This run uses the IHP SG13G2 PDK with a modified .lib file. The gates' delay, capacitance and power values were changed, so the results differ from those of the original IHP SG13G2. The other PDK files (.lef, .gds, wire RC) are unchanged.

### src/rtl/seven_segment_reader.sv
// Recovers a two-digit decimal number from a multiplexed 7-segment display bus.
// Each digit pattern must hold steady for STABLE_CYCLES clocks before it is decoded.
module seven_segment_reader #(
    parameter int STABLE_CYCLES = 4
) (
    input  logic       clk,
    input  logic       reset,
    input  logic [6:0] segments,
    input  logic       digit,
    output logic [3:0] tens,
    output logic [3:0] units,
    output logic [6:0] value,
    output logic       valid,
    output logic       error
);

    localparam logic [7:0] CAPTURE_AT = 8'(STABLE_CYCLES - 1);

    logic [7:0] sync1_q, sync2_q, prev_q;
    logic [7:0] cnt_q, cnt_d;
    logic [3:0] pend_units_q, pend_units_d, pend_tens_q, pend_tens_d;
    logic       have_units_q, have_units_d, have_tens_q, have_tens_d;
    logic [3:0] tens_q, tens_d, units_q, units_d;
    logic [6:0] value_q, value_d;
    logic       valid_q, valid_d, error_q, error_d;
    logic       capture;
    logic       dec_ok;
    logic [3:0] dec_val;

    // prev_q lags sync2_q by one clock, so it is the pattern the counter has been timing
    always_comb begin
        dec_ok  = 1'b1;
        dec_val = 4'd0;
        case (prev_q[6:0])
            7'h3F: dec_val = 4'd0;
            7'h06: dec_val = 4'd1;
            7'h5B: dec_val = 4'd2;
            7'h4F: dec_val = 4'd3;
            7'h66: dec_val = 4'd4;
            7'h6D: dec_val = 4'd5;
            7'h7D: dec_val = 4'd6;
            7'h07: dec_val = 4'd7;
            7'h7F: dec_val = 4'd8;
            7'h6F: dec_val = 4'd9;
            default: dec_ok = 1'b0;
        endcase
    end

    always_comb begin
        if (sync2_q != prev_q) begin
            cnt_d = 8'd0;
        end else if (cnt_q == 8'hFF) begin
            cnt_d = cnt_q;
        end else begin
            cnt_d = cnt_q + 8'd1;
        end
        // The counter passes CAPTURE_AT only once per stable run, giving one capture
        capture = (cnt_q == CAPTURE_AT);
    end

    always_comb begin
        pend_units_d = pend_units_q;
        pend_tens_d  = pend_tens_q;
        have_units_d = have_units_q;
        have_tens_d  = have_tens_q;
        tens_d       = tens_q;
        units_d      = units_q;
        value_d      = value_q;
        valid_d      = 1'b0;
        error_d      = 1'b0;
        if (capture) begin
            if (!dec_ok) begin
                error_d      = 1'b1;
                have_units_d = 1'b0;
                have_tens_d  = 1'b0;
            end else begin
                if (prev_q[7]) begin
                    pend_tens_d = dec_val;
                    have_tens_d = 1'b1;
                end else begin
                    pend_units_d = dec_val;
                    have_units_d = 1'b1;
                end
                if (have_units_d && have_tens_d) begin
                    tens_d       = pend_tens_d;
                    units_d      = pend_units_d;
                    value_d      = {tens_d, 3'b000} + {2'b00, tens_d, 1'b0} + {3'b000, units_d};
                    valid_d      = 1'b1;
                    have_units_d = 1'b0;
                    have_tens_d  = 1'b0;
                end
            end
        end
    end

    always_ff @(posedge clk or posedge reset) begin
        if (reset) begin
            sync1_q      <= '0;
            sync2_q      <= '0;
            prev_q       <= '0;
            cnt_q        <= '0;
            pend_units_q <= '0;
            pend_tens_q  <= '0;
            have_units_q <= 1'b0;
            have_tens_q  <= 1'b0;
            tens_q       <= '0;
            units_q      <= '0;
            value_q      <= '0;
            valid_q      <= 1'b0;
            error_q      <= 1'b0;
        end else begin
            sync1_q      <= {digit, segments};
            sync2_q      <= sync1_q;
            prev_q       <= sync2_q;
            cnt_q        <= cnt_d;
            pend_units_q <= pend_units_d;
            pend_tens_q  <= pend_tens_d;
            have_units_q <= have_units_d;
            have_tens_q  <= have_tens_d;
            tens_q       <= tens_d;
            units_q      <= units_d;
            value_q      <= value_d;
            valid_q      <= valid_d;
            error_q      <= error_d;
        end
    end

    assign tens  = tens_q;
    assign units = units_q;
    assign value = value_q;
    assign valid = valid_q;
    assign error = error_q;

endmodule
### config.mk
export PLATFORM = ihp-sg13g2
export DESIGN_NAME = seven_segment_reader
export DESIGN_NICKNAME = d
export VERILOG_FILES = /design/src/rtl/seven_segment_reader.sv
export SDC_FILE = /design/constraint.sdc
export NUM_CORES = 1
export LEC_CHECK = 0
export BUFFER_PORTS_ARGS = -buffer_cell sg13g2_buf_2
export CORE_MARGIN = 22
export CORE_UTILIZATION = 40
export CTS_CLUSTER_DIAMETER = 40
export DETAILED_ROUTE_END_ITERATION = 8
export LIB_FILES = /design/modified/sg13g2_stdcell_typ_1p20V_25C.lib
export SYNTH_ARGS = -nofsm -noshare
export SYNTH_HDL_FRONTEND = slang
export SYNTH_SLANG_ARGS = --single-unit
### constraint.sdc
create_clock -name clk -period 1.8 [get_ports clk]
set_input_delay 0.18 -clock clk [delete_from_list [all_inputs] [get_ports clk]]
set_output_delay 0.18 -clock clk [all_outputs]
set_load 0.01 [all_outputs]
### ihp-sg13g2_excerpts/config.mk
# From ihp-sg13g2/config.mk (excerpt)
# A value set with ?= is a default, which the design's own settings replace.
export DONT_USE_CELLS += \
sg13g2_lgcp_1 \
sg13g2_sighold \
sg13g2_slgcp_1 \
sg13g2_dfrbp_2
export IO_PLACER_V ?= Metal2
export IO_PLACER_H ?= Metal3
export CORE_MARGIN ?= 17.5
export PLACE_DENSITY ?= 0.65
export MIN_ROUTING_LAYER    ?= Metal2
export MAX_ROUTING_LAYER    ?= Metal5
### ihp-sg13g2_excerpts/tech.lef
# From ihp-sg13g2/lef/sg13g2_tech.lef (excerpt)
LAYER Metal1
  TYPE ROUTING ;
  DIRECTION HORIZONTAL ;
  PITCH 0.42 ;
  WIDTH 0.16 ;
END Metal1
LAYER Metal2
  TYPE ROUTING ;
  DIRECTION VERTICAL ;
  PITCH 0.48 ;
  WIDTH 0.20 ;
END Metal2
LAYER Metal3
  TYPE ROUTING ;
  DIRECTION HORIZONTAL ;
  PITCH 0.42 ;
  WIDTH 0.20 ;
END Metal3
LAYER Metal4
  TYPE ROUTING ;
  DIRECTION VERTICAL ;
  PITCH 0.48 ;
  WIDTH 0.20 ;
END Metal4
LAYER Metal5
  TYPE ROUTING ;
  DIRECTION HORIZONTAL ;
  PITCH 0.42 ;
  WIDTH 0.20 ;
END Metal5
# From ihp-sg13g2/lef/sg13g2_stdcell.lef (excerpt)
SITE CoreSite
  CLASS CORE ;
  SIZE 0.48 BY 3.78 ;
END CoreSite
### ihp-sg13g2_excerpts/setRC.tcl
# From ihp-sg13g2/setRC.tcl (excerpt)
# Resistance in kohm and capacitance in pF, per um of wire. Final timing uses extracted values instead.
set_layer_rc -layer Metal2 -resistance 2.53519E-03 -capacitance 1.69121E-04
set_layer_rc -layer Metal3 -resistance 1.54329E-03 -capacitance 1.82832E-04
set_layer_rc -layer Metal4 -resistance 6.31424E-04 -capacitance 1.66454E-04
set_layer_rc -layer Metal5 -resistance 6.84051E-04 -capacitance 8.57431E-05
set_wire_rc -signal -resistance 2.07259E-03 -capacitance 1.73072E-04
set_wire_rc -clock -resistance 2.48603E-03 -capacitance 1.44812E-04
### ihp-sg13g2_excerpts/modified/cells.lib
/* modified .lib: these are not the original PDK's values */
/* An excerpt, not the whole library; the values are the modified ones that the flow read. It holds,
   for a selection of cell families, the type with the most instances after synthesis of run 1. Some
   cells of the worst setup path after layout of run 1 are included. Delay tables are given for some
   arcs of that path, cut to the rows and columns near its slews and loads. Of an arc's conditions,
   only those that set its delay on the path are kept. Further tables are examples, with their first
   few index points only. Everything else is left out. */
/* /design/modified/sg13g2_stdcell_typ_1p20V_25C.lib (modified) */
library (sg13g2_stdcell_typ_1p20V_25C) {
  delay_model : table_lookup;
  capacitive_load_unit (1,pf);
  leakage_power_unit : "1pW";
  time_unit : "1ns";
  voltage_unit : "1V";
  input_threshold_pct_fall : 50;
  input_threshold_pct_rise : 50;
  nom_voltage : 1.2;
  output_threshold_pct_fall : 50;
  output_threshold_pct_rise : 50;
  slew_lower_threshold_pct_fall : 20;
  slew_lower_threshold_pct_rise : 20;
  slew_upper_threshold_pct_fall : 80;
  slew_upper_threshold_pct_rise : 80;
  power_lut_template (POWER_7x7ds1) {
    variable_1 : input_transition_time;
    variable_2 : total_output_net_capacitance;
  }
  lu_table_template (TIMING_DELAY_7x7ds1) {
    variable_1 : input_net_transition;
    variable_2 : total_output_net_capacitance;
  }
  power_lut_template (passive_POWER_7x1ds1) {
    variable_1 : input_transition_time;
  }
  cell (sg13g2_a21oi_1) {
    area : 9.072;
    cell_leakage_power : 51.5147;
    pin (Y) {
      direction : "output";
      function : "!((A1*A2)+B1)";
      max_capacitance : 0.3;
      timing () {
        related_pin : "A1";
        timing_sense : negative_unate;
        timing_type : combinational;
        cell_rise (TIMING_DELAY_7x7ds1) {
          index_1 ("0.0186, 0.0966, 0.174");
          index_2 ("0.001, 0.0234");
          values ( \
            "0.0262697, 0.100074", \
            "0.0406828, 0.118251", \
            "0.0485725, 0.133533" \
          );
        }
      }
    }
    pin (A1) {
      direction : "input";
      capacitance : 0.00304406;
      rise_capacitance : 0.00301578;
      fall_capacitance : 0.00307234;
    }
    pin (A2) {
      direction : "input";
      capacitance : 0.00307998;
      rise_capacitance : 0.00312678;
      fall_capacitance : 0.00303319;
    }
    pin (B1) {
      direction : "input";
      capacitance : 0.00290707;
      rise_capacitance : 0.00297829;
      fall_capacitance : 0.00283587;
    }
  }
  cell (sg13g2_and2_1) {
    area : 9.072;
    cell_leakage_power : 82.566;
    pin (X) {
      direction : "output";
      function : "(A*B)";
      max_capacitance : 0.3;
      timing () {
        related_pin : "A";
        timing_sense : positive_unate;
        timing_type : combinational;
        cell_rise (TIMING_DELAY_7x7ds1) {
          index_1 ("0.174, 0.3294");
          index_2 ("0.001, 0.0234");
          values ( \
            "0.131572, 0.209215", \
            "0.164413, 0.245264" \
          );
        }
      }
    }
    pin (A) {
      direction : "input";
      capacitance : 0.00272054;
      rise_capacitance : 0.00272248;
      fall_capacitance : 0.00271859;
    }
    pin (B) {
      direction : "input";
      capacitance : 0.00271365;
      rise_capacitance : 0.00277077;
      fall_capacitance : 0.00265653;
    }
  }
  cell (sg13g2_and4_1) {
    area : 14.5152;
    pin (X) {
      direction : "output";
      function : "(A*B*C*D)";
      max_capacitance : 0.3;
      timing () {
        related_pin : "B";
        timing_sense : positive_unate;
        timing_type : combinational;
        cell_rise (TIMING_DELAY_7x7ds1) {
          index_1 ("0.0186, 0.0966");
          index_2 ("0.001, 0.0234, 0.039");
          values ( \
            "0.140341, 0.231877, 0.281339", \
            "0.172751, 0.2646, 0.314581" \
          );
        }
      }
    }
    pin (A) {
      direction : "input";
      capacitance : 0.00253565;
      rise_capacitance : 0.00252135;
      fall_capacitance : 0.00254996;
    }
    pin (B) {
      direction : "input";
      capacitance : 0.0026705;
      rise_capacitance : 0.00270738;
      fall_capacitance : 0.0026336;
    }
    pin (C) {
      direction : "input";
      capacitance : 0.00266557;
      rise_capacitance : 0.00271242;
      fall_capacitance : 0.00261873;
    }
    pin (D) {
      direction : "input";
      capacitance : 0.00267409;
      rise_capacitance : 0.00273104;
      fall_capacitance : 0.00261713;
    }
  }
  cell (sg13g2_buf_1) {
    area : 7.2576;
    cell_leakage_power : 89.3568;
    pin (X) {
      direction : "output";
      function : "A";
      max_capacitance : 0.3;
      timing () {
        related_pin : "A";
        timing_sense : positive_unate;
        timing_type : combinational;
        cell_rise (TIMING_DELAY_7x7ds1) {
          index_1 ("0.0186, 0.0966");
          index_2 ("0.001, 0.0234, 0.039");
          values ( \
            "0.0318086, 0.0738016, 0.10169", \
            "0.0531036, 0.0955059, 0.12344" \
          );
        }
      }
    }
    pin (A) {
      direction : "input";
      capacitance : 0.00276134;
      rise_capacitance : 0.00279713;
      fall_capacitance : 0.00272554;
    }
  }
  cell (sg13g2_dfrbpq_1) {
    area : 48.9888;
    cell_leakage_power : 224.627;
    pin (Q) {
      direction : "output";
      function : "IQ";
      max_capacitance : 0.3;
      timing () {
        related_pin : "CLK";
        timing_sense : non_unate;
        timing_type : rising_edge;
        cell_fall (TIMING_DELAY_7x7ds1) {
          index_1 ("0.0186, 0.0966, 0.174");
          index_2 ("0.001, 0.0234, 0.039, 0.0648");
          values ( \
            "0.121885, 0.165203, 0.192547, 0.237679", \
            "0.151596, 0.195014, 0.222466, 0.267574", \
            "0.17157, 0.214965, 0.242387, 0.28748" \
          );
        }
      }
    }
    pin (CLK) {
      direction : "input";
      capacitance : 0.00409913;
      rise_capacitance : 0.00439464;
      fall_capacitance : 0.00375436;
      internal_power () {
        rise_power (passive_POWER_7x1ds1) {
          index_1 ("0.0186, 0.0966");
          values ( \
            "0.0123724, 0.0119398" \
          );
        }
      }
    }
    pin (D) {
      direction : "input";
      capacitance : 0.00210104;
      rise_capacitance : 0.0020861;
      fall_capacitance : 0.00211599;
    }
    pin (RESET_B) {
      direction : "input";
      capacitance : 0.00752826;
      rise_capacitance : 0.00754295;
      fall_capacitance : 0.007516;
    }
    ff (IQ,IQN) {
      clear : "RESET_B'";
      clocked_on : "CLK";
      next_state : "D";
    }
  }
  cell (sg13g2_inv_1) {
    area : 5.4432;
    cell_leakage_power : 29.6115;
    pin (Y) {
      direction : "output";
      function : "!(A)";
      max_capacitance : 0.3;
      timing () {
        related_pin : "A";
        timing_sense : negative_unate;
        timing_type : combinational;
        cell_rise (TIMING_DELAY_7x7ds1) {
          index_1 ("0.0186, 0.0966, 0.174");
          index_2 ("0.001, 0.0234, 0.039");
          values ( \
            "0.0162461, 0.0670686, 0.101228", \
            "0.0314684, 0.100629, 0.13615", \
            "0.0390728, 0.127214, 0.166877" \
          );
        }
      }
    }
    pin (A) {
      direction : "input";
      capacitance : 0.00329757;
      rise_capacitance : 0.00335708;
      fall_capacitance : 0.00323807;
    }
  }
  cell (sg13g2_mux2_1) {
    area : 18.144;
    cell_leakage_power : 118.243;
    pin (X) {
      direction : "output";
      function : "(!S*A0)+(S*A1)";
      max_capacitance : 0.3;
      timing () {
        related_pin : "S";
        timing_sense : negative_unate;
        timing_type : combinational;
        when : "(A0 * !A1)";
        cell_fall (TIMING_DELAY_7x7ds1) {
          index_1 ("0.0186, 0.0966");
          index_2 ("0.001, 0.0234");
          values ( \
            "0.141379, 0.208778", \
            "0.175432, 0.242757" \
          );
        }
      }
      internal_power () {
        related_pin : "S";
        rise_power (POWER_7x7ds1) {
          index_1 ("0.0186, 0.0966");
          index_2 ("0.001, 0.0234, 0.039");
          values ( \
            "0.00980291, 0.010214, 0.0102437", \
            "0.00970426, 0.0100945, 0.0101575" \
          );
        }
      }
    }
    pin (A0) {
      direction : "input";
      capacitance : 0.00336447;
      rise_capacitance : 0.00341584;
      fall_capacitance : 0.00331308;
    }
    pin (A1) {
      direction : "input";
      capacitance : 0.00349038;
      rise_capacitance : 0.00354155;
      fall_capacitance : 0.00343921;
    }
    pin (S) {
      direction : "input";
      capacitance : 0.00611088;
      rise_capacitance : 0.00616687;
      fall_capacitance : 0.00605488;
    }
  }
  cell (sg13g2_nand2_1) {
    area : 7.2576;
    cell_leakage_power : 35.7481;
    pin (Y) {
      direction : "output";
      function : "!(A*B)";
      max_capacitance : 0.3;
      timing () {
        related_pin : "A";
        timing_sense : negative_unate;
        timing_type : combinational;
        cell_rise (TIMING_DELAY_7x7ds1) {
          index_1 ("0.0186, 0.0966");
          index_2 ("0.001, 0.0234, 0.039");
          values ( \
            "0.0149939, 0.0573278, 0.0858634", \
            "0.0288457, 0.0854786, 0.115032" \
          );
        }
      }
    }
    pin (A) {
      direction : "input";
      capacitance : 0.00435775;
      rise_capacitance : 0.00442074;
      fall_capacitance : 0.00429477;
    }
    pin (B) {
      direction : "input";
      capacitance : 0.00449696;
      rise_capacitance : 0.00467501;
      fall_capacitance : 0.0043189;
    }
  }
  cell (sg13g2_nor2_1) {
    area : 7.2576;
    cell_leakage_power : 43.1202;
    pin (Y) {
      direction : "output";
      function : "!(A+B)";
      max_capacitance : 0.3;
    }
    pin (A) {
      direction : "input";
      capacitance : 0.00392248;
      rise_capacitance : 0.00388571;
      fall_capacitance : 0.00395924;
    }
    pin (B) {
      direction : "input";
      capacitance : 0.00376559;
      rise_capacitance : 0.00386067;
      fall_capacitance : 0.00367049;
    }
  }
  cell (sg13g2_nor4_2) {
    area : 21.7728;
    pin (Y) {
      direction : "output";
      function : "!(A+B+C+D)";
      max_capacitance : 0.6;
      timing () {
        related_pin : "B";
        timing_sense : negative_unate;
        timing_type : combinational;
        cell_rise (TIMING_DELAY_7x7ds1) {
          index_1 ("0.0966, 0.174");
          index_2 ("0.001, 0.0468, 0.078");
          values ( \
            "0.113324, 0.350801, 0.5098", \
            "0.127524, 0.369062, 0.528398" \
          );
        }
      }
    }
    pin (A) {
      direction : "input";
      capacitance : 0.00742896;
      rise_capacitance : 0.00734313;
      fall_capacitance : 0.00751477;
    }
    pin (B) {
      direction : "input";
      capacitance : 0.00737514;
      rise_capacitance : 0.00735275;
      fall_capacitance : 0.00739751;
    }
    pin (C) {
      direction : "input";
      capacitance : 0.00731696;
      rise_capacitance : 0.00735319;
      fall_capacitance : 0.00728072;
    }
    pin (D) {
      direction : "input";
      capacitance : 0.00713882;
      rise_capacitance : 0.0073771;
      fall_capacitance : 0.00690055;
    }
  }
  cell (sg13g2_o21ai_1) {
    area : 9.072;
    cell_leakage_power : 101.312;
    pin (Y) {
      direction : "output";
      function : "!((A1+A2)*B1)";
      max_capacitance : 0.3;
      timing () {
        related_pin : "A1";
        timing_sense : negative_unate;
        timing_type : combinational;
        cell_rise (TIMING_DELAY_7x7ds1) {
          index_1 ("0.0186, 0.0966");
          index_2 ("0.001, 0.0234, 0.039");
          values ( \
            "0.0675099, 0.225863, 0.334294", \
            "0.0963018, 0.258592, 0.367309" \
          );
        }
      }
      timing () {
        related_pin : "B1";
        timing_sense : negative_unate;
        timing_type : combinational;
        when : "(!A1 * A2)";
        cell_rise (TIMING_DELAY_7x7ds1) {
          index_1 ("0.0186, 0.0966");
          index_2 ("0.001, 0.0234, 0.039");
          values ( \
            "0.0264734, 0.104902, 0.157713", \
            "0.0504919, 0.148729, 0.202688" \
          );
        }
      }
    }
    pin (A1) {
      direction : "input";
      capacitance : 0.00512476;
      rise_capacitance : 0.00526555;
      fall_capacitance : 0.00498396;
    }
    pin (A2) {
      direction : "input";
      capacitance : 0.00507771;
      rise_capacitance : 0.00536186;
      fall_capacitance : 0.00479356;
    }
    pin (B1) {
      direction : "input";
      capacitance : 0.00487864;
      rise_capacitance : 0.00501542;
      fall_capacitance : 0.00474185;
    }
  }
  cell (sg13g2_or2_1) {
    area : 9.072;
    cell_leakage_power : 70.0859;
    pin (X) {
      direction : "output";
      function : "(A+B)";
      max_capacitance : 0.3;
      timing () {
        related_pin : "A";
        timing_sense : positive_unate;
        timing_type : combinational;
        cell_rise (TIMING_DELAY_7x7ds1) {
          index_1 ("0.0186, 0.0966");
          index_2 ("0.001, 0.0234");
          values ( \
            "0.035511, 0.0770748", \
            "0.0589242, 0.100818" \
          );
        }
      }
    }
    pin (A) {
      direction : "input";
      capacitance : 0.00261688;
      rise_capacitance : 0.00260686;
      fall_capacitance : 0.00262688;
    }
    pin (B) {
      direction : "input";
      capacitance : 0.00243495;
      rise_capacitance : 0.0024899;
      fall_capacitance : 0.00237999;
    }
  }
  cell (sg13g2_xnor2_1) {
    area : 14.5152;
    cell_leakage_power : 161.657;
    pin (Y) {
      direction : "output";
      function : "!(A^B)";
      max_capacitance : 0.3;
      timing () {
        related_pin : "A";
        timing_sense : non_unate;
        timing_type : combinational;
        cell_rise (TIMING_DELAY_7x7ds1) {
          index_1 ("0.0186, 0.0966");
          index_2 ("0.001, 0.0234");
          values ( \
            "0.0353575, 0.12117", \
            "0.0532596, 0.142079" \
          );
        }
      }
      internal_power () {
        related_pin : "B";
        rise_power (POWER_7x7ds1) {
          index_1 ("0.0186, 0.0966");
          index_2 ("0.001, 0.0234");
          values ( \
            "0.0058069, 0.00578277", \
            "0.00556075, 0.00567584" \
          );
        }
      }
    }
    pin (A) {
      direction : "input";
      capacitance : 0.00770185;
      rise_capacitance : 0.00774732;
      fall_capacitance : 0.00765638;
    }
    pin (B) {
      direction : "input";
      capacitance : 0.00697098;
      rise_capacitance : 0.00700017;
      fall_capacitance : 0.0069418;
    }
  }
}
The following results are with the modified .lib, not the original.
# [After elaboration in Yosys (flattened, before gate mapping)]
# Index checks and enable logic that the tools add are counted.
[op_classes] addsub=3 mul=0 div_mod_pow=0 n_lt_le_gt_ge=0 eq_ne=14 n_shift=0 n_mux=25 n_bitwise=0 n_reduce_logical=4
[ops] op="$eq 7x7->1 const B" count=7
[ops] op="$pmux 4 s9" count=1
[ops] op="$mux 4" count=6
[ops] op="$mux 1" count=16
[ops] op="$mux 8" count=2
[ops] op="$eq 7x3->1 const B" count=2
[ops] op="$reduce_or 10->1" count=1
[ops] op="$add 8x1->8 const B" count=1
[ops] op="$eq 8x2->1 const B" count=1
[ops] op="$eq 8x8->1 const B" count=1
[ops] op="$ne 8x8->1" count=1
[ops] op="$add 7x4->7" count=1
[ops] op="$add 7x5->7" count=1
[ops] op="$eq 7x6->1 const B" count=1
[ops] op="$reduce_and 3->1" count=1
[ops] op="$ne 2x2->1 const B" count=1
[ops] op="$reduce_and 2->1" count=1
[ops] op="$logic_and 1x1->1" count=1
[totals] reg_bits=59 latch_bits=0 ram_bits=0 romBits=0 input_bits=10 output_inout_bits=17 word_cells=59 n_memories=0

# [Logic depth before layout (Yosys ltp)]
# Gate-level depths: netlist of run 1.
[depth] depth_word=9 mapped_depth=12 depth_no_buf=9

# [Worst setup path after synthesis of run 1]
# No wires, ideal clock.
[synth_path] kind="register to register" start="register prev_q[5]" end="register value_q[5] (netlist: value[5])" setup_ns=0.094 arrival_ns=1.344 t_required_ns=1.706 slack_ns=0.362 path_stages_with_launch=10 n_path_buf=0 synth_period_minus_slack_ns=1.438 cell_sequence="dfrbpq_1 nor4_2 and2_1 nor4_2 o21ai_1 and4_1 mux2_2 mux2_1 o21ai_1 mux2_1"
[synth_via] elab_chain_len=7 word_cells_on_any_way=22 classes_between="add/sub: 2; eq/ne: 10; mux: 8; reduce/logical: 2"
[synth_rtl] item="from (decl)" line_no="19" text="logic [7:0] sync1_q, sync2_q, prev_q;"
[synth_rtl] item="from (signal assigned)" line_no="114" text="prev_q <= sync2_q;"
[synth_rtl] item="$eq 7x7->1 / $eq 7x3->1 (equally long branches)" line_no="34" text="case (prev_q[6:0])"
[synth_rtl] item="$pmux 4 s9" line_no="34"
[synth_rtl] item="$mux 4" line_no="77" text="if (prev_q[7]) begin"
[synth_rtl] item="$mux 4" line_no="72" text="if (!dec_ok) begin"
[synth_rtl] item="$mux 4" line_no="71" text="if (capture) begin"
[synth_rtl] item="$add 7x5->7" line_no="87" text="value_d = {tens_d, 3'b000} + {2'b00, tens_d, 1'b0} + {3'b000, units_d};"
[synth_rtl] item="$add 7x4->7" line_no="87"
[synth_rtl] item="to (signal assigned)" line_no="122" text="value_q <= value_d;"
[synth_rtl] item="to (decl)" line_no="24" text="logic [6:0] value_q, value_d;"
# Parallel ways exist; a longest one is shown, timed or not. The select of a mux whose other input is x is not followed.
# A chain may end at the register's enable or synchronous reset.

# [Worst setup path after layout of run 1]
[layout_path] start="register prev_q[4]" end="register value_q[5] (netlist: value[5])"
# The elaborated chain is that of the path after synthesis.

# [The excerpt's cells in the synthesized netlist of run 1]
[synth_cells_by_type] cell_type="dfrbpq_1" count=58 total_area_um2=2841.4
[synth_cells_by_type] cell_type="nand2_1" count=22 total_area_um2=159.7
[synth_cells_by_type] cell_type="mux2_1" count=20 total_area_um2=362.9
[synth_cells_by_type] cell_type="a21oi_1" count=16 total_area_um2=145.2
[synth_cells_by_type] cell_type="nor2_1" count=16 total_area_um2=116.1
[synth_cells_by_type] cell_type="o21ai_1" count=15 total_area_um2=136.1
[synth_cells_by_type] cell_type="xnor2_1" count=12 total_area_um2=174.2
[synth_cells_by_type] cell_type="buf_1" count=6 total_area_um2=43.5
[synth_cells_by_type] cell_type="inv_1" count=6 total_area_um2=32.7
[synth_cells_by_type] cell_type="nor4_2" count=3 total_area_um2=65.3
[synth_cells_by_type] cell_type="and2_1" count=3 total_area_um2=27.2
[synth_cells_by_type] cell_type="or2_1" count=2 total_area_um2=18.1
[synth_cells_by_type] cell_type="and4_1" count=1 total_area_um2=14.5
[synth_cells_by_type] cell_type="types not in the excerpt (17)" count=62 total_area_um2=729.4
[synth_cells_by_type] cell_type="all cells" count=242 total_area_um2=4866.2

# [Slew, load and delay along the final worst setup path of run 1]
# Extracted parasitics: loads include the wires, and delays are computed at the effective capacitance, not at the whole load.
[layout_launch] kind="register to register" launch_clock_arrival_ns=0.2134
[layout_path_arcs] cell_type="dfrbpq_1" pins="CLK -> Q" edge_in_out="rise -> fall" wire_delay_in_ns=0.0000 input_transition_ns=0.0216 output_load_pF=0.0386 cell_delay_ns=0.1928
[layout_path_arcs] cell_type="nor4_2" pins="B -> Y" edge_in_out="fall -> rise" wire_delay_in_ns=0.0004 input_transition_ns=0.0974 output_load_pF=0.0254 cell_delay_ns=0.2400
[layout_path_arcs] cell_type="and2_1" pins="A -> X" edge_in_out="rise -> rise" wire_delay_in_ns=0.0003 input_transition_ns=0.2292 output_load_pF=0.0135 cell_delay_ns=0.1870
[layout_path_arcs] cell_type="nor4_2" pins="A -> Y" edge_in_out="rise -> fall" wire_delay_in_ns=0.0001 input_transition_ns=0.0768 output_load_pF=0.0200 cell_delay_ns=0.0692
[layout_path_arcs] cell_type="o21ai_1" pins="A1 -> Y" edge_in_out="fall -> rise" wire_delay_in_ns=0.0002 input_transition_ns=0.0654 output_load_pF=0.0040 cell_delay_ns=0.1060
[layout_path_arcs] cell_type="and4_1" pins="B -> X" edge_in_out="rise -> rise" wire_delay_in_ns=0.0000 input_transition_ns=0.0781 output_load_pF=0.0114 cell_delay_ns=0.2078
[layout_path_arcs] cell_type="mux2_2" pins="A0 -> X" edge_in_out="rise -> rise" wire_delay_in_ns=0.0001 input_transition_ns=0.0763 output_load_pF=0.0224 cell_delay_ns=0.1574
[layout_path_arcs] cell_type="mux2_1" pins="S -> X" edge_in_out="rise -> fall" wire_delay_in_ns=0.0002 input_transition_ns=0.0665 output_load_pF=0.0074 cell_delay_ns=0.1815
[layout_path_arcs] cell_type="o21ai_1" pins="B1 -> Y" edge_in_out="fall -> rise" wire_delay_in_ns=0.0001 input_transition_ns=0.0478 output_load_pF=0.0049 cell_delay_ns=0.0502
[layout_path_arcs] cell_type="mux2_1" pins="A1 -> X" edge_in_out="rise -> rise" wire_delay_in_ns=0.0000 input_transition_ns=0.0907 output_load_pF=0.0025 cell_delay_ns=0.1117
[layout_path_end] arrival_ns=1.7185 t_required_ns=1.9184 slack_ns=0.1999

The following results are with the modified .lib, not the original.
==> run summary, run 1 <==
Initial drt markers = 63
Critical Path RT = 1.92 ns
Combinational group share of total power = 3.1%
Hold Path Class = in2reg
CTS tree = done
P&R area growth vs syn = 15.4%
Clk Latency, worst-skew pair = 0.22 ns
RSZ-0062 raised after global routing = false
Worst path cell trace = nor4_2, and2_1, nor4_2, o21ai_1, and4_1, mux2_2, mux2_1, o21ai_1, mux2_1
Vias in the first global route = 1919
CP Class = reg2reg
Vias/cell = 6.14
Maxcap violations = 0
Synthesis Warnings = 1
Setup TNS Final = 0 ns
Buf+Inv Stages, Crit Path = 0
First drt pass iteration count = 4
Row Count = 28
Internal power = 2680 uW
Largest area contributor in the netlist = dfrbpq_1
Worst-margin pin slew = 0.246 ns
ANT cells = 0
Slew HR = 90.2%
Mapped cell area = 4870 um2
Setup Fix Bufs, Post-CTS = 0
Crit path arrival time = 1.72 ns
CP endpoint kind = register
Net Sw Frac = 17.0%
Max Slew Vio Count = 0
# DRC = 0
Yosys top cell area share = 58.4%
Nets = 307
Avg Synthesized Cell Area = 20.1 um2
Gpl congestion = 0.507
PwrDens = 575 nW/um2
# hold bufs at CTS = 0
Starting density of the core = 41.8%
Routed length on Metal3 = 3200 um
Mapped Cells = 242
Total Routing Usage GR = 4.41%
Period utilisation layout = 88.9%
Via count = 1849
Most common cell in the netlist = dfrbpq_1
Min Tclk post-route = 1.60 ns
Part of the power in registers = 61.5%
Crit path largest cell delay = 0.24 ns
CP Max Fanout = 6
Synth cell types = 30
Mux share of post-synthesis cell area = 7.87%
Top cell types by occurrence after synthesis = dfrbpq_1 (58), nand2_1 (22), mux2_1 (20), a21oi_1 (16), nor2_1 (16)
Failing checks = max-fanout violations
Reg clk slew, reported paths = 0.02 ns
Largest net degree at the start of global routing = 17
Clock Sinks = 58
Clock root buffer = buf_4
Net Count, Synth = 252
Initial antenna violation count = 0
Die area = 23800 um2
Main combinational cell family by area after synthesis = simple AND/OR/NAND/NOR gates
Metal4 WL = 172 um
Compound-gate portion of the synthesized area = 8.16%
Maximum vdd drop = 7.99 mV
Core area = 11600 um2
Cts bufs inserted = 17
Setup violations, final = 0
Num ports = 27
Cell family with most CP delay = simple AND/OR/NAND/NOR gates
CP Launch Type = register
WL Metal2 = 3730 um
Worst Skew = 0.00453 ns
Post-DRT Antenna Nets = 0
Clk buf depth = 2
First-pass GRT wire length = 11600 um
Hold WS = 0.0268 ns
Post-DP HPWL = 5140 um
Resized cells post-CTS = 0
Sequential area share after synthesis = 58.4%
Max Fclk = 625 MHz
Psw = 548 uW
Slowest CP cell = nor4_2
Area share of xor/xnor cells in the synthesized design = 6.56%
Top FF cell, synth = dfrbpq_1
I/O Buffers = 26
Max-fanout violation count = 1
Status = finished with violations
Drt total wl = 7100 um
Well tap count = 0
Die width = 154 um
Pleak = 0.296 uW
Overflow after GRT = 0
WL/cell = 23.6 um
Die height = 154 um
Post-synthesis simple-gate area fraction = 15.7%
Clock power frac = 35.5%
Yosys reg bits = 58
Final hold vios = 0
Largest cells by area after synthesis = dfrbpq_1 (58%), mux2_1 (7.5%), xnor2_1 (3.6%), nand2_1 (3.3%), a21oi_1 (3.0%)
H-tree level count = 4
Share of post-route cells with drive strength above 1 = 18.3%
## final cells by class
cell class | count | area (um2)
Fill cell | 662 | 6020
Timing Repair Buffer | 48 | 397
Sequential cell | 58 | 2840
Multi-Input combinational cell | 166 | 1870
Inverter | 6 | 32.7
Clock buffer | 23 | 479
## per-layer routing
metal,vias to the layer above,part of all wire (%),track usage [%]
Metal5,-,0,0
Metal4,0,2.4,0.290
Metal3,25,45,7.12
Metal2,822,53,10.7
Metal1,1002,-,-
## final timing paths
check | start | end | slack (ns) | cells after the start
min in group asynchronous | reset | cnt_q[7] | 0.23 | 2
min | segments[5] | sync1_q[5] | 0.03 | 1
max in group asynchronous | reset | pend_tens_q[3] | 1.17 | 4
min reg2reg | sync1_q[5] | sync2_q[5] | 0.15 | 0
max reg2reg | prev_q[4] | value[5] | 0.20 | 9
max | prev_q[4] | value[5] | 0.20 | 9
## registers in the layout (all words and copies together) (netlist names)
| signal | flops |
|---|---|
| units | 4 |
| sync2_q | 8 |
| pend_units_q | 4 |
| prev_q | 8 |
| error | 1 |
| valid | 1 |
| have_units_q | 1 |
| pend_tens_q | 4 |
| value | 6 |
| have_tens_q | 1 |
| sync1_q | 8 |
| tens | 4 |
| cnt_q | 8 |
## cells by family after synthesis
logic type,Yosys count
multiplexers,21
buffers and inverters,18
flip-flops,58
AND/OR/NAND/NOR,83
XOR/XNOR,22
AO/OA/AOI/OAI,40
## cells in the final DEF (no fill, tap or decap), types with 2 or more instances in the layout
master / count
xnor2_1: 12
buf_4: 7
dfrbpq_1: 58
nand4_1: 2
buf_1: 21
nor4_2: 3
xor2_1: 10
and3_1: 2
nand3_1: 6
a21oi_1: 16
buf_8: 16
nand3b_1: 2
nor3_1: 7
nor2_1: 16
a221oi_1: 2
or2_1: 2
inv_1: 6
nand2b_1: 7
nand2_1: 22
buf_2: 27
and2_1: 3
a21o_1: 6
mux2_1: 20
nor4_1: 7
o21ai_1: 15
## per-stage QoR
step	cell area (um2)	utilization, %	std cells	power, uW	worst slack [ns]
after floorplan	4870	-	242	2070	0.320
after global placement	5140	44.2	278	2090	0.277
after detailed placement	5140	44.2	278	2090	0.227
after CTS	5620	48.3	301	3260	0.219
after global routing	5620	48.3	301	3320	0.116
final	5620	48.3	301	3230	0.200
## power by group through the flow
stage	clock, uW	combinational, uW	sequential (uW)
floorplan	0	83.7	1990
global placement	0	97.7	2000
detailed placement	0	98.9	2000
CTS	1170	99.4	1980
global route	1220	108	1990
finish	1140	98.6	1980
Power figures use the tool's default switching activity.
==> run 2: changes to the inputs <==
==> constraint.sdc (replaced) <==
create_clock -name clk -period 1.8 [get_ports clk]
set_input_delay 0.09 -clock clk [delete_from_list [all_inputs] [get_ports clk]]
set_output_delay 0.09 -clock clk [all_outputs]
set_load 0.01 [all_outputs]
The following results are with the modified .lib, not the original.
==> run 2 against run 1 <==
Net effect:
- the flow still finishes with violations (max-fanout violations)
- final cell count rose by 2.7%
- non-clock buffer count is 8 higher
- clock-buffer cell count is the same
- fmax increased by 0.67%
- clock power about the same
- wire length down 0.59%
- setup slack better by 0.011 ns
- core utilization up 1.1 points
- sequential cell count stayed put
- die area unchanged
- critical path type unchanged
==> run summary, run 2 (synthesized netlist as in run 1, its figures left out) <==
Post-DP HPWL = 5150 um
Max Slew Vio Count = 0
Cell family with most CP delay = simple AND/OR/NAND/NOR gates
Grt peak-use layer = Metal2
Most frequent cells in the layout = dfrbpq_1 (58), buf_2 (26), nand2_1 (22), buf_1 (22), mux2_1 (20)
Setup TNS Final = 0 ns
Failing checks = max-fanout violations
Crit path arrival time = 1.71 ns
Min Tclk post-route = 1.59 ns
CP Max Fanout = 8
Starting density of the core = 41.8%
Buf+Inv Stages, Crit Path = 0
First-pass GRT wire length = 11500 um
Metal2 Usage GRT = 10.7%
I/O Buffers = 26
Grt Metal3 use = 6.91%
Max-fanout violation count = 1
Hold Path Class = in2async
Resized cells post-CTS = 0
Largest net degree at the start of global routing = 17
P&R area growth vs syn = 18.0%
Worst-margin pin slew = 0.253 ns
CP Launch Type = register
CTS tree = done
Setup Fix Bufs, Post-CTS = 0
Status = finished with violations
Worst Skew = 0.00153 ns
Gpl congestion = 0.505
RSZ-0062 raised after global routing = false
WL/cell = 22.8 um
Crit path largest cell delay = 0.23 ns
Clock root buffer = buf_4
Hold WS = 0.135 ns
Final hold vios = 0
Well tap count = 0
Clk buf depth = 2
Via count = 1873
First drt pass iteration count = 4
Clock Sinks = 58
Initial drt markers = 67
Clk Latency, worst-skew pair = 0.22 ns
Critical Path RT = 1.92 ns
Post-Place Cell Area = 5130 um2
Share of post-route cells with drive strength above 1 = 17.5%
Initial antenna violation count = 0
Vias in the first global route = 1943
Core area = 11600 um2
Cts bufs inserted = 17
Reg clk slew, reported paths = 0.02 ns
Worst path cell trace = nand3_1, nor4_1, nor4_2, o21ai_1, and4_1, mux2_2, mux2_1, o21ai_1, mux2_1
Num ports = 27
Die width = 154 um
ANT cells = 0
Maximum vdd drop = 5.53 mV
PwrDens = 564 nW/um2
Slew HR = 89.9%
# hold bufs at CTS = 8
Nets = 315
Max Fclk = 629 MHz
Row Count = 28
Setup violations, final = 0
H-tree level count = 4
Vias/cell = 6.06
Overflow after GRT = 0
Post-DRT Antenna Nets = 0
CP Class = reg2reg
Maxcap violations = 0
Pleak = 0.292 uW
Die area = 23800 um2
Die height = 154 um
Slowest CP cell = dfrbpq_1
# DRC = 0
Global-route Metal4 utilization = 0.407%
Total Routing Usage GR = 4.39%
Commonest non-fill, non-tap cell in the layout = dfrbpq_1
Drt total wl = 7060 um
CP endpoint kind = register
Period utilisation layout = 88.3%
Final instance area = 5740 um2
==> run 2: path summary, 6_finish.rpt <==
kind | cells past startpoint | startpoint | slack (ns) | endpoint
max in group asynchronous | 4 | reset | 1.27 | pend_tens_q[2]
setup reg to reg | 9 | prev_q[3] | 0.21 | value[5]
hold / removal | 2 | reset | 0.14 | sync1_q[7]
min in group clk | 0 | sync1_q[7] | 0.15 | sync2_q[7]
hold reg to reg | 0 | sync1_q[7] | 0.15 | sync2_q[7]
setup / recovery | 9 | prev_q[3] | 0.21 | value[5]
==> run 2: power by group <==
part	switching [uW]	internal (uW)
sequential	17.2	1970
clock	465	682
combinational	68.2	38.8
total	550	2690
==> run 2: per-layer routing <==
metal / up-vias / wire length, um
Metal1: 1015 / -
Metal2: 817 / 3730
Metal3: 41 / 3100
Metal4: 0 / 233
Metal5: - / 0
==> run 2: per-stage QoR <==
step	setup WS, ns	total power [uW]	cells	utilization [%]
floorplan	0.362	2070	242	-
global placement	0.276	2090	278	44.1
detailed placement	0.247	2090	278	44.1
CTS	0.222	3260	309	49.4
global route	0.151	3330	309	49.4
finish	0.210	3240	309	49.4
==> run 2: area by class of cell <==
cell class,instances,area [um2]
Fill cell,650,5890
Timing Repair Buffer,56,526
Inverter,6,32.7
Sequential cell,58,2840
Multi-Input combinational cell,166,1870
Clock buffer,23,479
==> run 2: worst register-to-register path, stage delays in order, from the launching register on <==
cell      delay (ns)
dfrbpq_1        0.23
nand3_1         0.17
nor4_1          0.20
nor4_2          0.09
o21ai_1         0.10
and4_1          0.21
mux2_2          0.16
mux2_1          0.18
o21ai_1         0.05
mux2_1          0.11
==> run 3: changes to the inputs <==
CORE_ASPECT_RATIO = 1.75   (was unset)
The following results are with the modified .lib, not the original.
==> run 3 against run 2 <==
Net effect:
- critical endpoint unchanged
- non-clock buffer count increased by 4
- the flow still finishes with violations (max-fanout violations)
- critical path depth unchanged
- clock power increased by 61%
==> run summary, run 3 (synthesized netlist as in run 1, its figures left out) <==
Status = finished with violations
Failing checks = max-fanout violations
Final hold vios = 0
Most frequent cells in the layout = dfrbpq_1 (58), buf_2 (26), buf_1 (26)
Well tap count = 0
Max-fanout violation count = 1
Maxcap violations = 0
RSZ-0062 raised after global routing = false
Total Routing Usage GR = 4.53%
Share of post-route cells with drive strength above 1 = 17.3%
Final instance area = 6130 um2
Starting density of the core = 40.8%
Hold Path Class = reg2reg
FILL cells = 649
Worst Skew = 0.0142 ns
Die height = 190 um
Pleak = 0.296 uW
# hold bufs at CTS = 8
Largest net degree at the start of global routing = 17
Initial drt markers = 86
CP Launch Type = register
ANT cells = 0
CP Class = reg2reg
Gpl congestion = 0.488
CTS tree = done
Setup violations, final = 0
Core area = 11900 um2
First-pass GRT wire length = 11500 um
Slew HR = 90.9%
Die area = 24200 um2
Reg2reg setup slack = 0.22 ns
Storage element area = 2840 um2
Critical Path RT = 1.90 ns
PwrDens = 643 nW/um2
Row Count = 38
Min Tclk post-route = 1.58 ns
Num ports = 27
Vias in the first global route = 1836
Clk Latency, worst-skew pair = 0.20 ns
Post-Place Cell Area = 5160 um2
Via count = 1847
CP Max Fanout = 8
Clock root buffer = buf_8
Maximum vdd drop = 7.00 mV
H-tree level count = 4
P&R area growth vs syn = 26.0%
Overflow after GRT = 0
Initial antenna violation count = 0
Clk buf depth = 2
First drt pass iteration count = 4
Vias/cell = 5.90
I/O Buffers = 26
Setup TNS Final = 0 ns
WL/cell = 23.0 um
Cts bufs inserted = 17
Post-DP HPWL = 5550 um
Post-DRT Antenna Nets = 0
CP endpoint kind = register
Reg clk slew, reported paths = 0.02 ns
Crit path arrival time = 1.68 ns
Resized cells post-CTS = 0
Area of the multi-input gates = 1870 um2
Drt total wl = 7210 um
Commonest non-fill, non-tap cell in the layout = dfrbpq_1
Worst-margin pin slew = 0.228 ns
Max Slew Vio Count = 0
Nets = 319
Setup Fix Bufs, Post-CTS = 0
Max Fclk = 633 MHz
Clock Sinks = 58
Period utilisation layout = 87.8%
Die width = 127 um
# DRC = 0
[run 3: changes by cell type in the layout (fill, tap and decap cells not counted)]
cell	delta
buf_8	-15
buf_1	+4
buf_4	-1
buf_16	+16
[run 3: cell type report]
cell class | instances | share of cell area [%]
Sequential cell | 58 | 46.3
Multi-Input combinational cell | 166 | 30.4
Clock buffer | 23 | 13.6
Timing Repair Buffer | 60 | 9.06
Inverter | 6 | 0.533
[run 3: final timing paths]
kind	startpoint	end	depth (start not counted)
hold reg to reg	sync1_q[0]	sync2_q[0]	0
setup reg to reg	prev_q[3]	value[5]	9
min in group asynchronous	reset	pend_tens_q[2]	2
setup / recovery	prev_q[3]	value[5]	9
max in group asynchronous	reset	sync1_q[0]	4
hold / removal	sync1_q[0]	sync2_q[0]	0
[run 3: through the flow]
| stage | util, % | worst slack, ns | power, uW | cells | hold slack (ns) |
|---|---|---|---|---|---|
| floorplan | - | 0.362 | 2070 | 242 | 0.115 |
| global placement | 43.3 | 0.283 | 2090 | 282 | 0.146 |
| detailed placement | 43.3 | 0.257 | 2100 | 282 | 0.146 |
| CTS | 51.4 | 0.244 | 3980 | 313 | 0.148 |
| global route | 51.4 | 0.132 | 4040 | 313 | 0.142 |
| finish | 51.4 | 0.220 | 3940 | 313 | 0.148 |
[run 3: per-layer routing]
layer,GRT usage [%],wire (um),vias up
Metal1,-,-,1026
Metal2,13.1,4410,793
Metal3,5.81,2600,28
Metal4,0,206,0
Metal5,0,0,-
[run 3: power by group]
part | switching (uW) | total [uW] | internal [uW]
Combinational | 69.9 | 109 | 39.4
Sequential | 16.5 | 1990 | 1970
Clock | 596 | 1850 | 1250
Total | 683 | 3940 | 3260
[run 3: worst max-delay path: stages (launching register included)]
cell and delay, ns:
dfrbpq_1 0.23, nand3_1 0.16, nor4_1 0.20, nor4_2 0.09
o21ai_1 0.11, and4_1 0.20, mux2_2 0.15, mux2_1 0.18
o21ai_1 0.04, mux2_1 0.11
